==> src/rtl/overflow_timer.sv <==
// Free-running prescaler: emits a registered one-cycle overflow tick every
// COUNT_MAX+1 enabled clock edges, with enable and synchronous clear.
module overflow_timer #(
    parameter  int unsigned COUNT_MAX = 269,
    localparam int unsigned CW        = (COUNT_MAX > 0) ? $clog2(COUNT_MAX + 1) : 1
) (
    input  logic          clk,
    input  logic          rst_n,
    input  logic          en,
    input  logic          clr,
    output logic          overflow,
    output logic [CW-1:0] count
);

    localparam logic [CW-1:0] TERMINAL = CW'(COUNT_MAX);

    // Wrap is forced by the terminal compare, so non-power-of-two periods never
    // rely on the natural binary rollover of the counter.
    always_ff @(posedge clk or negedge rst_n) begin
        if (!rst_n) begin
            count    <= '0;
            overflow <= 1'b0;
        end else if (clr) begin
            count    <= '0;
            overflow <= 1'b0;
        end else if (!en) begin
            overflow <= 1'b0;
        end else if (count == TERMINAL) begin
            count    <= '0;
            overflow <= 1'b1;
        end else begin
            count    <= count + CW'(1);
            overflow <= 1'b0;
        end
    end

endmodule

==> config.mk <==
export PLATFORM = asap7
export DESIGN_NAME = overflow_timer
export DESIGN_NICKNAME = d
export VERILOG_FILES = /design/src/rtl/overflow_timer.sv
export SDC_FILE = /design/constraint.sdc
export NUM_CORES = 1
export LEC_CHECK = 0
export ABC_CLOCK_PERIOD_IN_PS = 480
export BUFFER_PORTS_ARGS = -buffer_cell BUFx2_ASAP7_75t_R
export CORE_AREA = 1 1 5.1 5.3
export CORNER = WC
export CTS_CLUSTER_SIZE = 25
export DETAILED_ROUTE_END_ITERATION = 12
export DIE_AREA = 0 0 6.1 6.3
export PLACE_DENSITY = 0.76
export SLEW_MARGIN = 20
export SYNTH_ARGS = -nofsm -noshare
export SYNTH_HDL_FRONTEND = slang
export SYNTH_SLANG_ARGS = --single-unit
==> constraint.sdc <==
# times in ps, capacitances in fF
create_clock -name clk -period 480 [get_ports clk]
set_input_delay 24 -clock clk [delete_from_list [all_inputs] [get_ports clk]]
set_output_delay 24 -clock clk [all_outputs]
set_load 1 [all_outputs]
; ---- Word-level counts from Yosys, hierarchy flattened
; Cells that the tools add are included.
[word_totals]
ff_bits = 10
inputBits = 4
output_inout_bits = 10
wordCells = 11
[classes]
reduce_logical = 1
mux = 6
addsub = 1
n_eq_ne = 1
[op_table]
columns = cell, n
row1 = 9-bit two-way mux, 3
row2 = "9-bit by 1-bit adder with 9-bit output, second input constant", 1
row3 = "9-bit equality test, second input constant", 1
row4 = 1-bit two-way mux, 3
row5 = 2-bit nonzero test, 1

; ---- Logic depth before layout (Yosys ltp)
; Gate-level depths: netlist (run 1).
[logic_depth]
ltp_word = 4
depth_mapped = 5
ltp_nobuf = 4

; ---- Worst setup path before layout (run 1)
; Ideal clock, no wire load.
[synth_timing]
kind = register -> register
from = register count[1]
to = register count[6]
required_time_ps = 447.0
setup_ps = 33.0
synth_period_minus_slack_ps = 373.5
n_path_buf = 1
arrival_time_ps = 340.5
path_stages_with_launch = 6
setup_slack_ps = 106.5
cell_sequence = DFFASRHQNx1 > OR2x2 > OR5x1 > OAI21x1 > OA211x2 > BUFx3
[synth_between]
elab_chain_cells = 4
word_cells_on_any_way = 5
classes_between = add/sub: 1 / eq/ne: 1 / mux: 3
[synth_rtl]
columns = element, line
row1 = from (decl), 12  ; output logic [CW-1:0] count
row2 = from (signal assigned), 32  ; count <= count + CW'(1);
row3 = 9-bit by 1-bit adder with 9-bit output / 9-bit equality test (equally long branches), "32, 28"
row4 = 9-bit two-way mux *, 28  ; end else if (count == TERMINAL) begin
row5 = 9-bit two-way mux *, 26  ; end else if (!en) begin
row6 = 9-bit two-way mux *, 23  ; end else if (clr) begin
; Every way passes the cells marked *; elsewhere a longest branch is shown, timed or not. The select of a mux whose other input is x is not followed.
; A chain may end at the register's enable or synchronous reset.

; ---- Worst setup path in the final report (run 1)
; Same ends and word-level chain as after synthesis.

==> results of run 1 <==
-- kinds of logic (layout without fill, tap and decap cells) --
| kind of cell | after synthesis | count (layout) |
|---|---|---|
| AO/OA/AOI/OAI | 9 | 9 |
| flip-flops | 10 | 10 |
| other | 1 | 10 |
| XOR/XNOR | 2 | 2 |
| buffers and inverters | 15 | 32 |
| AND/OR/NAND/NOR | 23 | 23 |
-- layout make-up --
| cell class | count | area [µm²] | share of cell area |
|---|---|---|---|
| sequential | 10 | 3.791 | 0.3533 |
| multi-input combinational | 34 | 3.543 | 0.3302 |
| timing repair buffer | 16 | 1.166 | 0.1087 |
| tap | 30 | 0.8748 | 0.08152 |
| inverter | 12 | 0.5249 | 0.04891 |
| tie | 10 | 0.4374 | 0.04076 |
| clock buffer | 4 | 0.3937 | 0.03668 |
-- per-stage QoR --
step / utilization / setup WS (ps) / cell area [µm²]
global route: 0.6542 / 103.4 / 10.73
floorplan: - / 106.5 / 8.675
CTS: 0.6542 / 115.3 / 10.73
detailed placement: 0.6169 / 114.4 / 10.12
global placement: 0.6169 / 111.7 / 10.12
finish: 0.6542 / 111.9 / 10.73
-- power by group --
group / switching [mW] / internal [mW]
Combinational: 0.00251 / 0.00201
Clock: 0.00679 / 0.0104
Sequential: 0.000810 / 0.0116
-- flip-flops by register name (all words and copies together) (netlist names) --
register / count
count: 9
overflow: 1
-- worst register-to-register path, stage delays in order, from the launching register on --
cell	delay [ps]
DFFASRHQNx1	118
OR2x2	59
OR5x1	98
OAI21x1	24
OA211x2	43
-- final timing paths --
| path | depth (start not counted) | end | slack, ps |
|---|---|---|---|
| worst max-delay path | 4 | count[6] | 112 |
| worst min-delay path | 3 | count[7] | 3 |
| worst max register to register | 4 | count[6] | 112 |
| worst min register to register | 2 | count[2] | 110 |
| max in group asynchronous | 3 | count[2] | 447 |
| min in group asynchronous | 3 | count[4] | 6 |
-- routing by layer --
layer / vias up / wire [µm]
M2: 331 / 50
M1: 240 / -
M4: 12 / 18
M5: 0 / 6
M3: 36 / 67
M7: - / 0
M6: 0 / 0
-- synth_stat cells --
| cell | instances | share of area |
|---|---|---|
| DFFASRHQNx1 | 10 | 0.46 |
| AND5x1 | 2 | 0.028 |
| TIEHIx1 | 1 | 0.0053 |
| OA211x2 | 1 | 0.014 |
| AND2x2 | 2 | 0.021 |
| OR4x1 | 3 | 0.037 |
| OR3x1 | 4 | 0.042 |
| NOR3x1 | 1 | 0.019 |
| AND3x2 | 1 | 0.012 |
| BUFx6f | 2 | 0.035 |
| AND3x1 | 4 | 0.042 |
| BUFx3 | 1 | 0.011 |
| XNOR2x2 | 2 | 0.039 |
| OR5x1 | 1 | 0.014 |
| AO21x1 | 2 | 0.021 |
| OR2x2 | 1 | 0.011 |
| NAND2x1 | 2 | 0.021 |
| OAI21x1 | 3 | 0.042 |
| INVx1 | 12 | 0.063 |
| AOI21x1 | 3 | 0.042 |
| NOR2x1 | 2 | 0.021 |
==> impl_results.md, run 1 <==
- Status: finished clean
- Crit start category: register
- Worst hold path class: primary input to register
- Syn_area_per_cell: 0.1380 µm²
- CTS tree: built
- CP top delay family: simple AND/OR/NAND/NOR gates
- Simple-Gate Fraction of Synth Area: 0.2694
- Inst Count DP: 109
- Most frequent cells in the layout: 19 x BUFx2, 12 x INVx1, 10 x DFFASRHQNx1, 10 x TIEHIx1
- Period Utilization, post-route: 0.7668
- Starting Density: 0.5049
- Final net count: 91
- CTS clk-pin slew, worst paths: around 33 ps
- Global-route usage over all layers: 0.04905
- H-tree levels: 1
- Seq/Total Area, Yosys: 0.4577
- Flops & latches, synth: 10
- Die area: ~38 µm²
- Post-synthesis xor/xnor area fraction: 0.03873
- Most used routing layer: M2
- Syn. warnings: 1
- Vias: a little over 600
- Slew headroom: 0.6839
- Clock latency at the later pin of the worst-skew pair: 60 ps
- IO Count: 14
- Final min period: between 300 and 400 ps
- Iter 0 DRT Violations: 0
- Syn Inst Count: 60
- Vias in the first global route: 557
- Crit path from: count[1]
- Max Clk Rate: 2717 MHz
- # DRC: 0
- Hold Buf Count CTS: 3
- Clock skew: about 5.4 ps
- Routability cong.: 0.4752
- Pwr Density: 3195 nW/µm²
- Maxcap violations: 0
- Max VDD drop: roughly 0.00095 V
- Critical Path AT: roughly 400 ps
- Compound-Gate Fraction of Synth Area: 0.1197
- Critical-path cell list: OR2x2 -> OR5x1 -> OAI21x1 -> OA211x2
- Overall Power: 0.03429 mW
- Area grow syn2layout: 29.58%
- Most common cell after layout, fill and taps aside: BUFx2
- Slew @ Worst Pin: 101.1 ps
- Num CTS Buffers: 3
- Crit end category: register
- Critical Path Slowest Stage Cell: DFFASRHQNx1
- Peak fanout along the critical path: 5
- GR Util M4: 0.02982
- Die Width: 6.100 µm
- Ant. Diodes: 0
- Grt M2 use: 0.1015
- WHS: 3.069 ps
- Share of cells above drive strength 1: 0.3140
- Max Root-Sink Buffers: 2
- Post-synthesis adder-cell area fraction: 0
- Final Hold Viols: 0
- Leakage power: 109.1 nW
- M3 Use GR: 0.08462
- First-pass GRT wire length: 233 µm
- Row cnt: 15
- Setup CP Type: register to register
- Worst reg2reg startpoint: count[1]
- Routed vias/inst: 5.336
- FILL cells: 96
- CP bufs+invs: 0
- Final wirelength: roughly 140 µm
- # setup viols final: 0
- Die Ht: 6.300 µm
- Core Area: between 15 and 20 µm²
- Pin count of the biggest net entering global routing: 11
- Main combinational cell family by area after synthesis: simple AND/OR/NAND/NOR gates
- Port Buf Inserts: 13
- CP peak stage delay: 118 ps
- Req. time, crit path: 513 ps
- TritonRoute pass-1 iters: 1
- Count of cell types in the netlist: 21
- Gates resized, CTS repair: 0
- Syn Std Cell Area: between 8 and 9 µm²
- Setup TNS: 0 ps
- CTS sink count: 10
- Slew Viols, Final: 0
- Setup Fix Bufs, Post-CTS: 0
- Root Buffer: BUFx2
- Final Non-Filler Cells: 116
- Antenna-violating nets left: 0
- WL per Instance: 1.224 µm
- Hold Startpoint: clr
- Dpl hpwl: 111.6 µm
- GR Overflow Total: 0
- RSZ-0062 raised after global routing: false
(Power assumes the default switching activity.)
==> run 2, diff against run 1 <==
ABC_AREA = 1   (was unset)
ABC_CLOCK_PERIOD_IN_PS = 350   (was 480)
CORE_AREA = unset   (was 1 1 5.1 5.3)
CORE_MARGIN = 1   (was unset)
CORE_UTILIZATION = 54   (was unset)
DIE_AREA = unset   (was 0 0 6.1 6.3)
PLACE_DENSITY = 0.79   (was 0.76)
clock period = 350 ps   (was 480 ps; I/O delays follow)
==> impl_results.md, run 2 <==
- Core Area: 17.06 µm²
- Worst reg2reg startpoint: count[1]
- Worst hold path class: primary input to async pin
- Row cnt: 15
- Maxcap violations: 0
- RSZ-0062 raised after global routing: false
- CP peak stage delay: 119 ps
- Synth area leader: DFFASRHQNx1
- Period Utilization, post-route: 0.9410
- Reg power frac: 0.412
- Root Buffer: BUFx2
- Clock skew: 3.565 ps
- GR Overflow Total: 0
- H-tree levels: 1
- Prevailing post-synth register cell: DFFASRHQNx1
- Seq/Total Area, Yosys: 0.3812
- Largest registers: count (9), overflow (1)
- Pwr Density: 4738 nW/µm²
- Yosys top cell area share: 0.3812
- Max Clk Rate: 3036 MHz
- Overall Power: 0.05969 mW
- IO Count: 14
- Setup Fix Bufs, Post-CTS: 0
- Req. time, crit path: around 380 ps
- Die Width: between 6 and 7 µm
- Critical Path Slowest Stage Cell: DFFASRHQNx1
- Combinational share of power: 0.332
- Status: finished clean
- Vias in the first global route: 652
- Hold Buf Count CTS: 5
- Syn_area_per_cell: ~0.15 µm²
- Cell Int Power: 0.03566 mW
- Max Root-Sink Buffers: 2
- WL M2: ~60 µm
- Syn. warnings: 1
- Count leader, synth: NAND2x1
- Dpl hpwl: ~130 µm
- Final Hold Viols: 0
- Peak fanout along the critical path: 5
- Slew Viols, Final: 0
- Setup TNS: 0 ps
- Area grow syn2layout: 26.68%
- Largest register by flop count: count
- Global-route usage over all layers: 0.05588
- Setup CP Type: register to register
- Slew @ Worst Pin: approximately 120 ps
- TritonRoute pass-1 iters: 2
- Clock share of power: 0.257
- Most frequent cells in the layout: 21 x BUFx2, 11 x NAND2x1, 10 x DFFASRHQNx1, 10 x TIEHIx1, 6 x AOI21x1
- Syn Inst Count: 68
- Starting Density: 0.5829
- M3 wire len: 82 µm
- WL per Instance: 1.260 µm
- Final net count: approximately 100
- Die Ht: around 6.3 µm
- Synth cell count leaders: 11 x NAND2x1, 10 x DFFASRHQNx1, 6 x AOI21x1
- Slew headroom: 0.6260
- Crit end category: register
- CTS tree: built
- Gates resized, CTS repair: 0
- Vias: 644
- # DRC: 0
- First-pass GRT wire length: 279 µm
- WHS: 2.428 ps
- CTS clk-pin slew, worst paths: 28 ps
- Count of cell types in the netlist: 22
- M4 WL: 11 µm
- Routability cong.: 0.4716
- Pin count of the biggest net entering global routing: 11
- Worst R2R Setup Slack: 21 ps
- Final wirelength: around 160 µm
- Num CTS Buffers: 3
- Sw Share: 0.4004
- Finished Core Util: 0.7385
- Largest register FFs: 9
- Net switching power: around 0.024 mW
- # setup viols final: 0
- Die area: roughly 40 µm²
- Critical Path Most Common Cell: NOR2x2
- Ranking of synthesized cells by area: DFFASRHQNx1 38%, NAND2x1 9.7%, AOI21x1 7.0%
- Worst r2r path cells: 6
- Final min period: ~330 ps
- Clock latency at the later pin of the worst-skew pair: 57 ps
- R2r endpoint: count[8]
- Iter 0 DRT Violations: 5
- Routed vias/inst: 5.071
- Antenna-violating nets left: 0
- Flops & latches, synth: 10
- Port Buf Inserts: 13
- Max VDD drop: about 0.0018 V
- Share of cells above drive strength 1: 0.4330
- CTS sink count: 10
- Crit start category: register
- Most common cell after layout, fill and taps aside: BUFx2
- Syn Std Cell Area: 9.944 µm²
- Critical Path AT: approximately 360 ps
- Asr flop ratio synth: 1.000
- Critical-path cell list: NOR2x2 -> NAND2x2 -> NOR2x2 -> NAND3x1 -> NAND2x1 -> NOR2x2
- Ant. Diodes: 0
- Leakage power: 131.9 nW
==> run 2: layout make-up <==
| class | count | area [µm²] |
|---|---|---|
| clock buffers | 3 | 0.2187 |
| fillers | 96 | 4.461 |
| inverters | 12 | 0.8019 |
| multi-input cells | 44 | 5.161 |
| flip-flops and latches | 10 | 3.791 |
| well taps | 30 | 0.8748 |
| tie cells | 10 | 0.4374 |
| repair buffers | 18 | 1.312 |
==> run 2: worst max path at each step <==
stage	startpoint	endpoint	slack, ps
final	count[1]	count[8]	21
after global routing	count[1]	count[6]	7
after CTS	count[1]	count[8]	18
after detailed placement	count[1]	count[8]	18
after global placement	count[1]	count[8]	16
after floorplan	count[1]	count[8]	38
==> run 2: layer usage <==
layer | global-route usage | part of all wire | up-vias
M7 | 0 | 0 | -
M6 | 0 | 0 | 0
M5 | 0.03372 | 0.038 | 0
M4 | 0.01031 | 0.069 | 8
M3 | 0.1126 | 0.51 | 37
M2 | 0.1160 | 0.38 | 343
M1 | - | - | 256
==> run 2: power by group through the flow <==
stage	Sequential (mW)	Clock, mW	Combinational [mW]
finish	0.0246	0.0153	0.0198
global route	0.0248	0.0163	0.0211
CTS	0.0247	0.0154	0.0200
detailed placement	0.0251	0	0.0193
global placement	0.0250	0	0.0192
floorplan	0.0247	0	0.0149
==> run 2: cell families (layout without fill, tap and decap cells) <==
group,after synthesis,in the layout,synth area share
AOI/OAI and AO/OA,10,10,0.1261
other,1,10,0.004399
buffers and inverters,13,33,0.09531
and+or+nand+nor,33,33,0.3754
xor gates and xnor gates,1,1,0.01760
DFF,10,10,0.3812
==> run 2: critical path: cells and delay by family (launching register included) <==
| kind | cells | cell delay [ps] |
|---|---|---|
| flip-flops | 1 | 119 |
| AND/OR/NAND/NOR | 6 | 184 |
==> run 2: through the flow <==
stage          cells  area [µm²]  setup slack [ps]
6_report         127       12.60             20.66
5_1_grt          127       12.60             7.403
4_1_cts          127       12.60             18.21
3_5_place_dp     119       12.01             18.34
3_3_place_gp     119       12.01             16.47
2_1_floorplan     77       10.34             37.80
==> run 3, diff against run 2 <==
ABC_CLOCK_PERIOD_IN_PS = unset   (was 350)
CORE_UTILIZATION = 35   (was 54)
PLACE_DENSITY = 0.56   (was 0.79)
SKIP_LAST_GASP = 1   (was unset)
==> impl_results.md, run 3 (same netlist as run 2, synthesis figures left out) <==
- Sw Share: 0.3992
- Iter 0 DRT Violations: 9
- Period Utilization, post-route: 0.9480
- Num CTS Buffers: 3
- H-tree levels: 1
- Core Area: 27.15 µm²
- Antenna-violating nets left: 0
- Post-Place Cell Area: 12.25 µm²
- Vias: between 600 and 700
- Port Buf Inserts: 13
- Pwr Density: 4643 nW/µm²
- Max Clk Rate: 3014 MHz
- Routed vias/inst: 4.570
- Cell Int Power: 0.03566 mW
- M4 WL: around 8 µm
- Slew @ Worst Pin: about 120 ps
- Maxcap violations: 0
- Post-route cell area: 12.83 µm²
- Area grow syn2layout: 29.03%
- WL per Instance: 1.156 µm
- Slew headroom: 0.6261
- Slew Viols, Final: 0
- CTS clk-pin slew, worst paths: between 20 and 30 ps
- Die area: 53.73 µm²
- Vias in the first global route: roughly 600
- Pin count of the biggest net entering global routing: 11
- Crit start category: register
- Share of cells above drive strength 1: 0.4330
- First-pass GRT wire length: 269 µm
- # DRC: 0
- Row cnt: 19
- Reg power frac: 0.414
- CTS tree: built
- Most common cell after layout, fill and taps aside: BUFx2
- Status: finished clean
- Worst r2r path cells: 6
- Setup TNS: 0 ps
- Dpl hpwl: 131 µm
- Crit end category: register
- Largest register FFs: 9
- Global-route usage over all layers: 0.04081
- M3 wire len: 66 µm
- Peak fanout along the critical path: 5
- Routability cong.: 0.4676
- Starting Density: 0.3663
- Net switching power: between 0.02 and 0.025 mW
- WL M2: 73 µm
- Most frequent cells in the layout: 21 x BUFx2, 11 x NAND2x1, 10 x DFFASRHQNx1, 10 x TIEHIx1, 6 x AOI21x1
- Req. time, crit path: 377 ps
- Leakage power: between 100 and 150 nW
- Clock skew: 4.271 ps
- Die Ht: 7.330 µm
- Final min period: 331.8 ps
- Die Width: 7.330 µm
- RSZ-0062 raised after global routing: false
- Top sig layer: M5
- Setup slack after layout: between 15 and 20 ps
- TritonRoute pass-1 iters: 2
- Final net count: 103
- IO Count: 14
- Ant. Diodes: 0
- Setup CP Type: register to register
- Max VDD drop: 0.002168 V
- Clock latency at the later pin of the worst-skew pair: 57 ps
- Combinational share of power: 0.333
- Final Hold Viols: 0
- Max Root-Sink Buffers: 2
- GR Overflow Total: 0
- Clock share of power: 0.254
- CTS sink count: 10
- Root Buffer: BUFx2
- Largest register by flop count: count
- # setup viols final: 0
- Final wirelength: 156 µm
- Worst hold path class: primary input to async pin
- Critical Path AT: 359 ps
- WHS: 2.783 ps
- Setup WS pre-CTS: 16.33 ps
- Overall Power: just under 0.06 mW
- Largest registers: count (9), overflow (1)
==> run 3: repair_timing <==
action / 4_1_cts / 5_1_grt
gates resized for setup: 0 / 0
setup buffers: 0 / 0
endpoints found under the hold margin: 12 / 0
endpoints found under the setup margin: 0 / 0
hold buffers: 5 / 0
==> run 3: area by class of cell <==
class	instances	area, µm²
clock buffers	3	0.2187
fillers	148	14.32
inverters	12	0.8019
multi-input cells	44	5.161
flip-flops and latches	10	3.791
well taps	38	1.108
tie cells	10	0.4374
repair buffers	18	1.312
==> run 3: final timing paths <==
path                           from  endpoint  slack [ps]
min reg2reg                count[7]  count[7]         118
min in group clk                clr  count[5]          18
max                        count[1]  count[6]          18
min                           rst_n  count[0]           3
max reg2reg                count[1]  count[6]          18
max in group asynchronous     rst_n  count[7]         323
==> run 3: layer usage <==
layer / track usage / vias to the layer above
M1: - / 256
M2: 0.1000 / 331
M3: 0.06859 / 20
M4: 0.01369 / 10
M5: 0.02058 / 0
M6: 0 / 0
M7: 0 / -
==> run 3: critical path: stages (launching register included) <==
cell and delay (ps):
DFFASRHQNx1 126, NOR2x2 39, NAND2x2 28, NOR2x2 30, AOI21x1 21, AOI211x1 24, BUFx2 32
==> run 3: through the flow <==
step	utilization	std cells
6_report	0.4726	135
5_1_grt	0.4726	135
4_1_cts	0.4726	135
3_5_place_dp	0.4511	127
3_3_place_gp	0.4511	127
2_1_floorplan	-	77
==> run 3: power groups by stage <==
stage / sequential [mW] / combinational [mW] / clock, mW
finish: 0.0246 / 0.0198 / 0.0151
global route: 0.0249 / 0.0210 / 0.0164
CTS: 0.0247 / 0.0202 / 0.0156
detailed placement: 0.0251 / 0.0196 / 0
global placement: 0.0251 / 0.0195 / 0
floorplan: 0.0247 / 0.0149 / 0
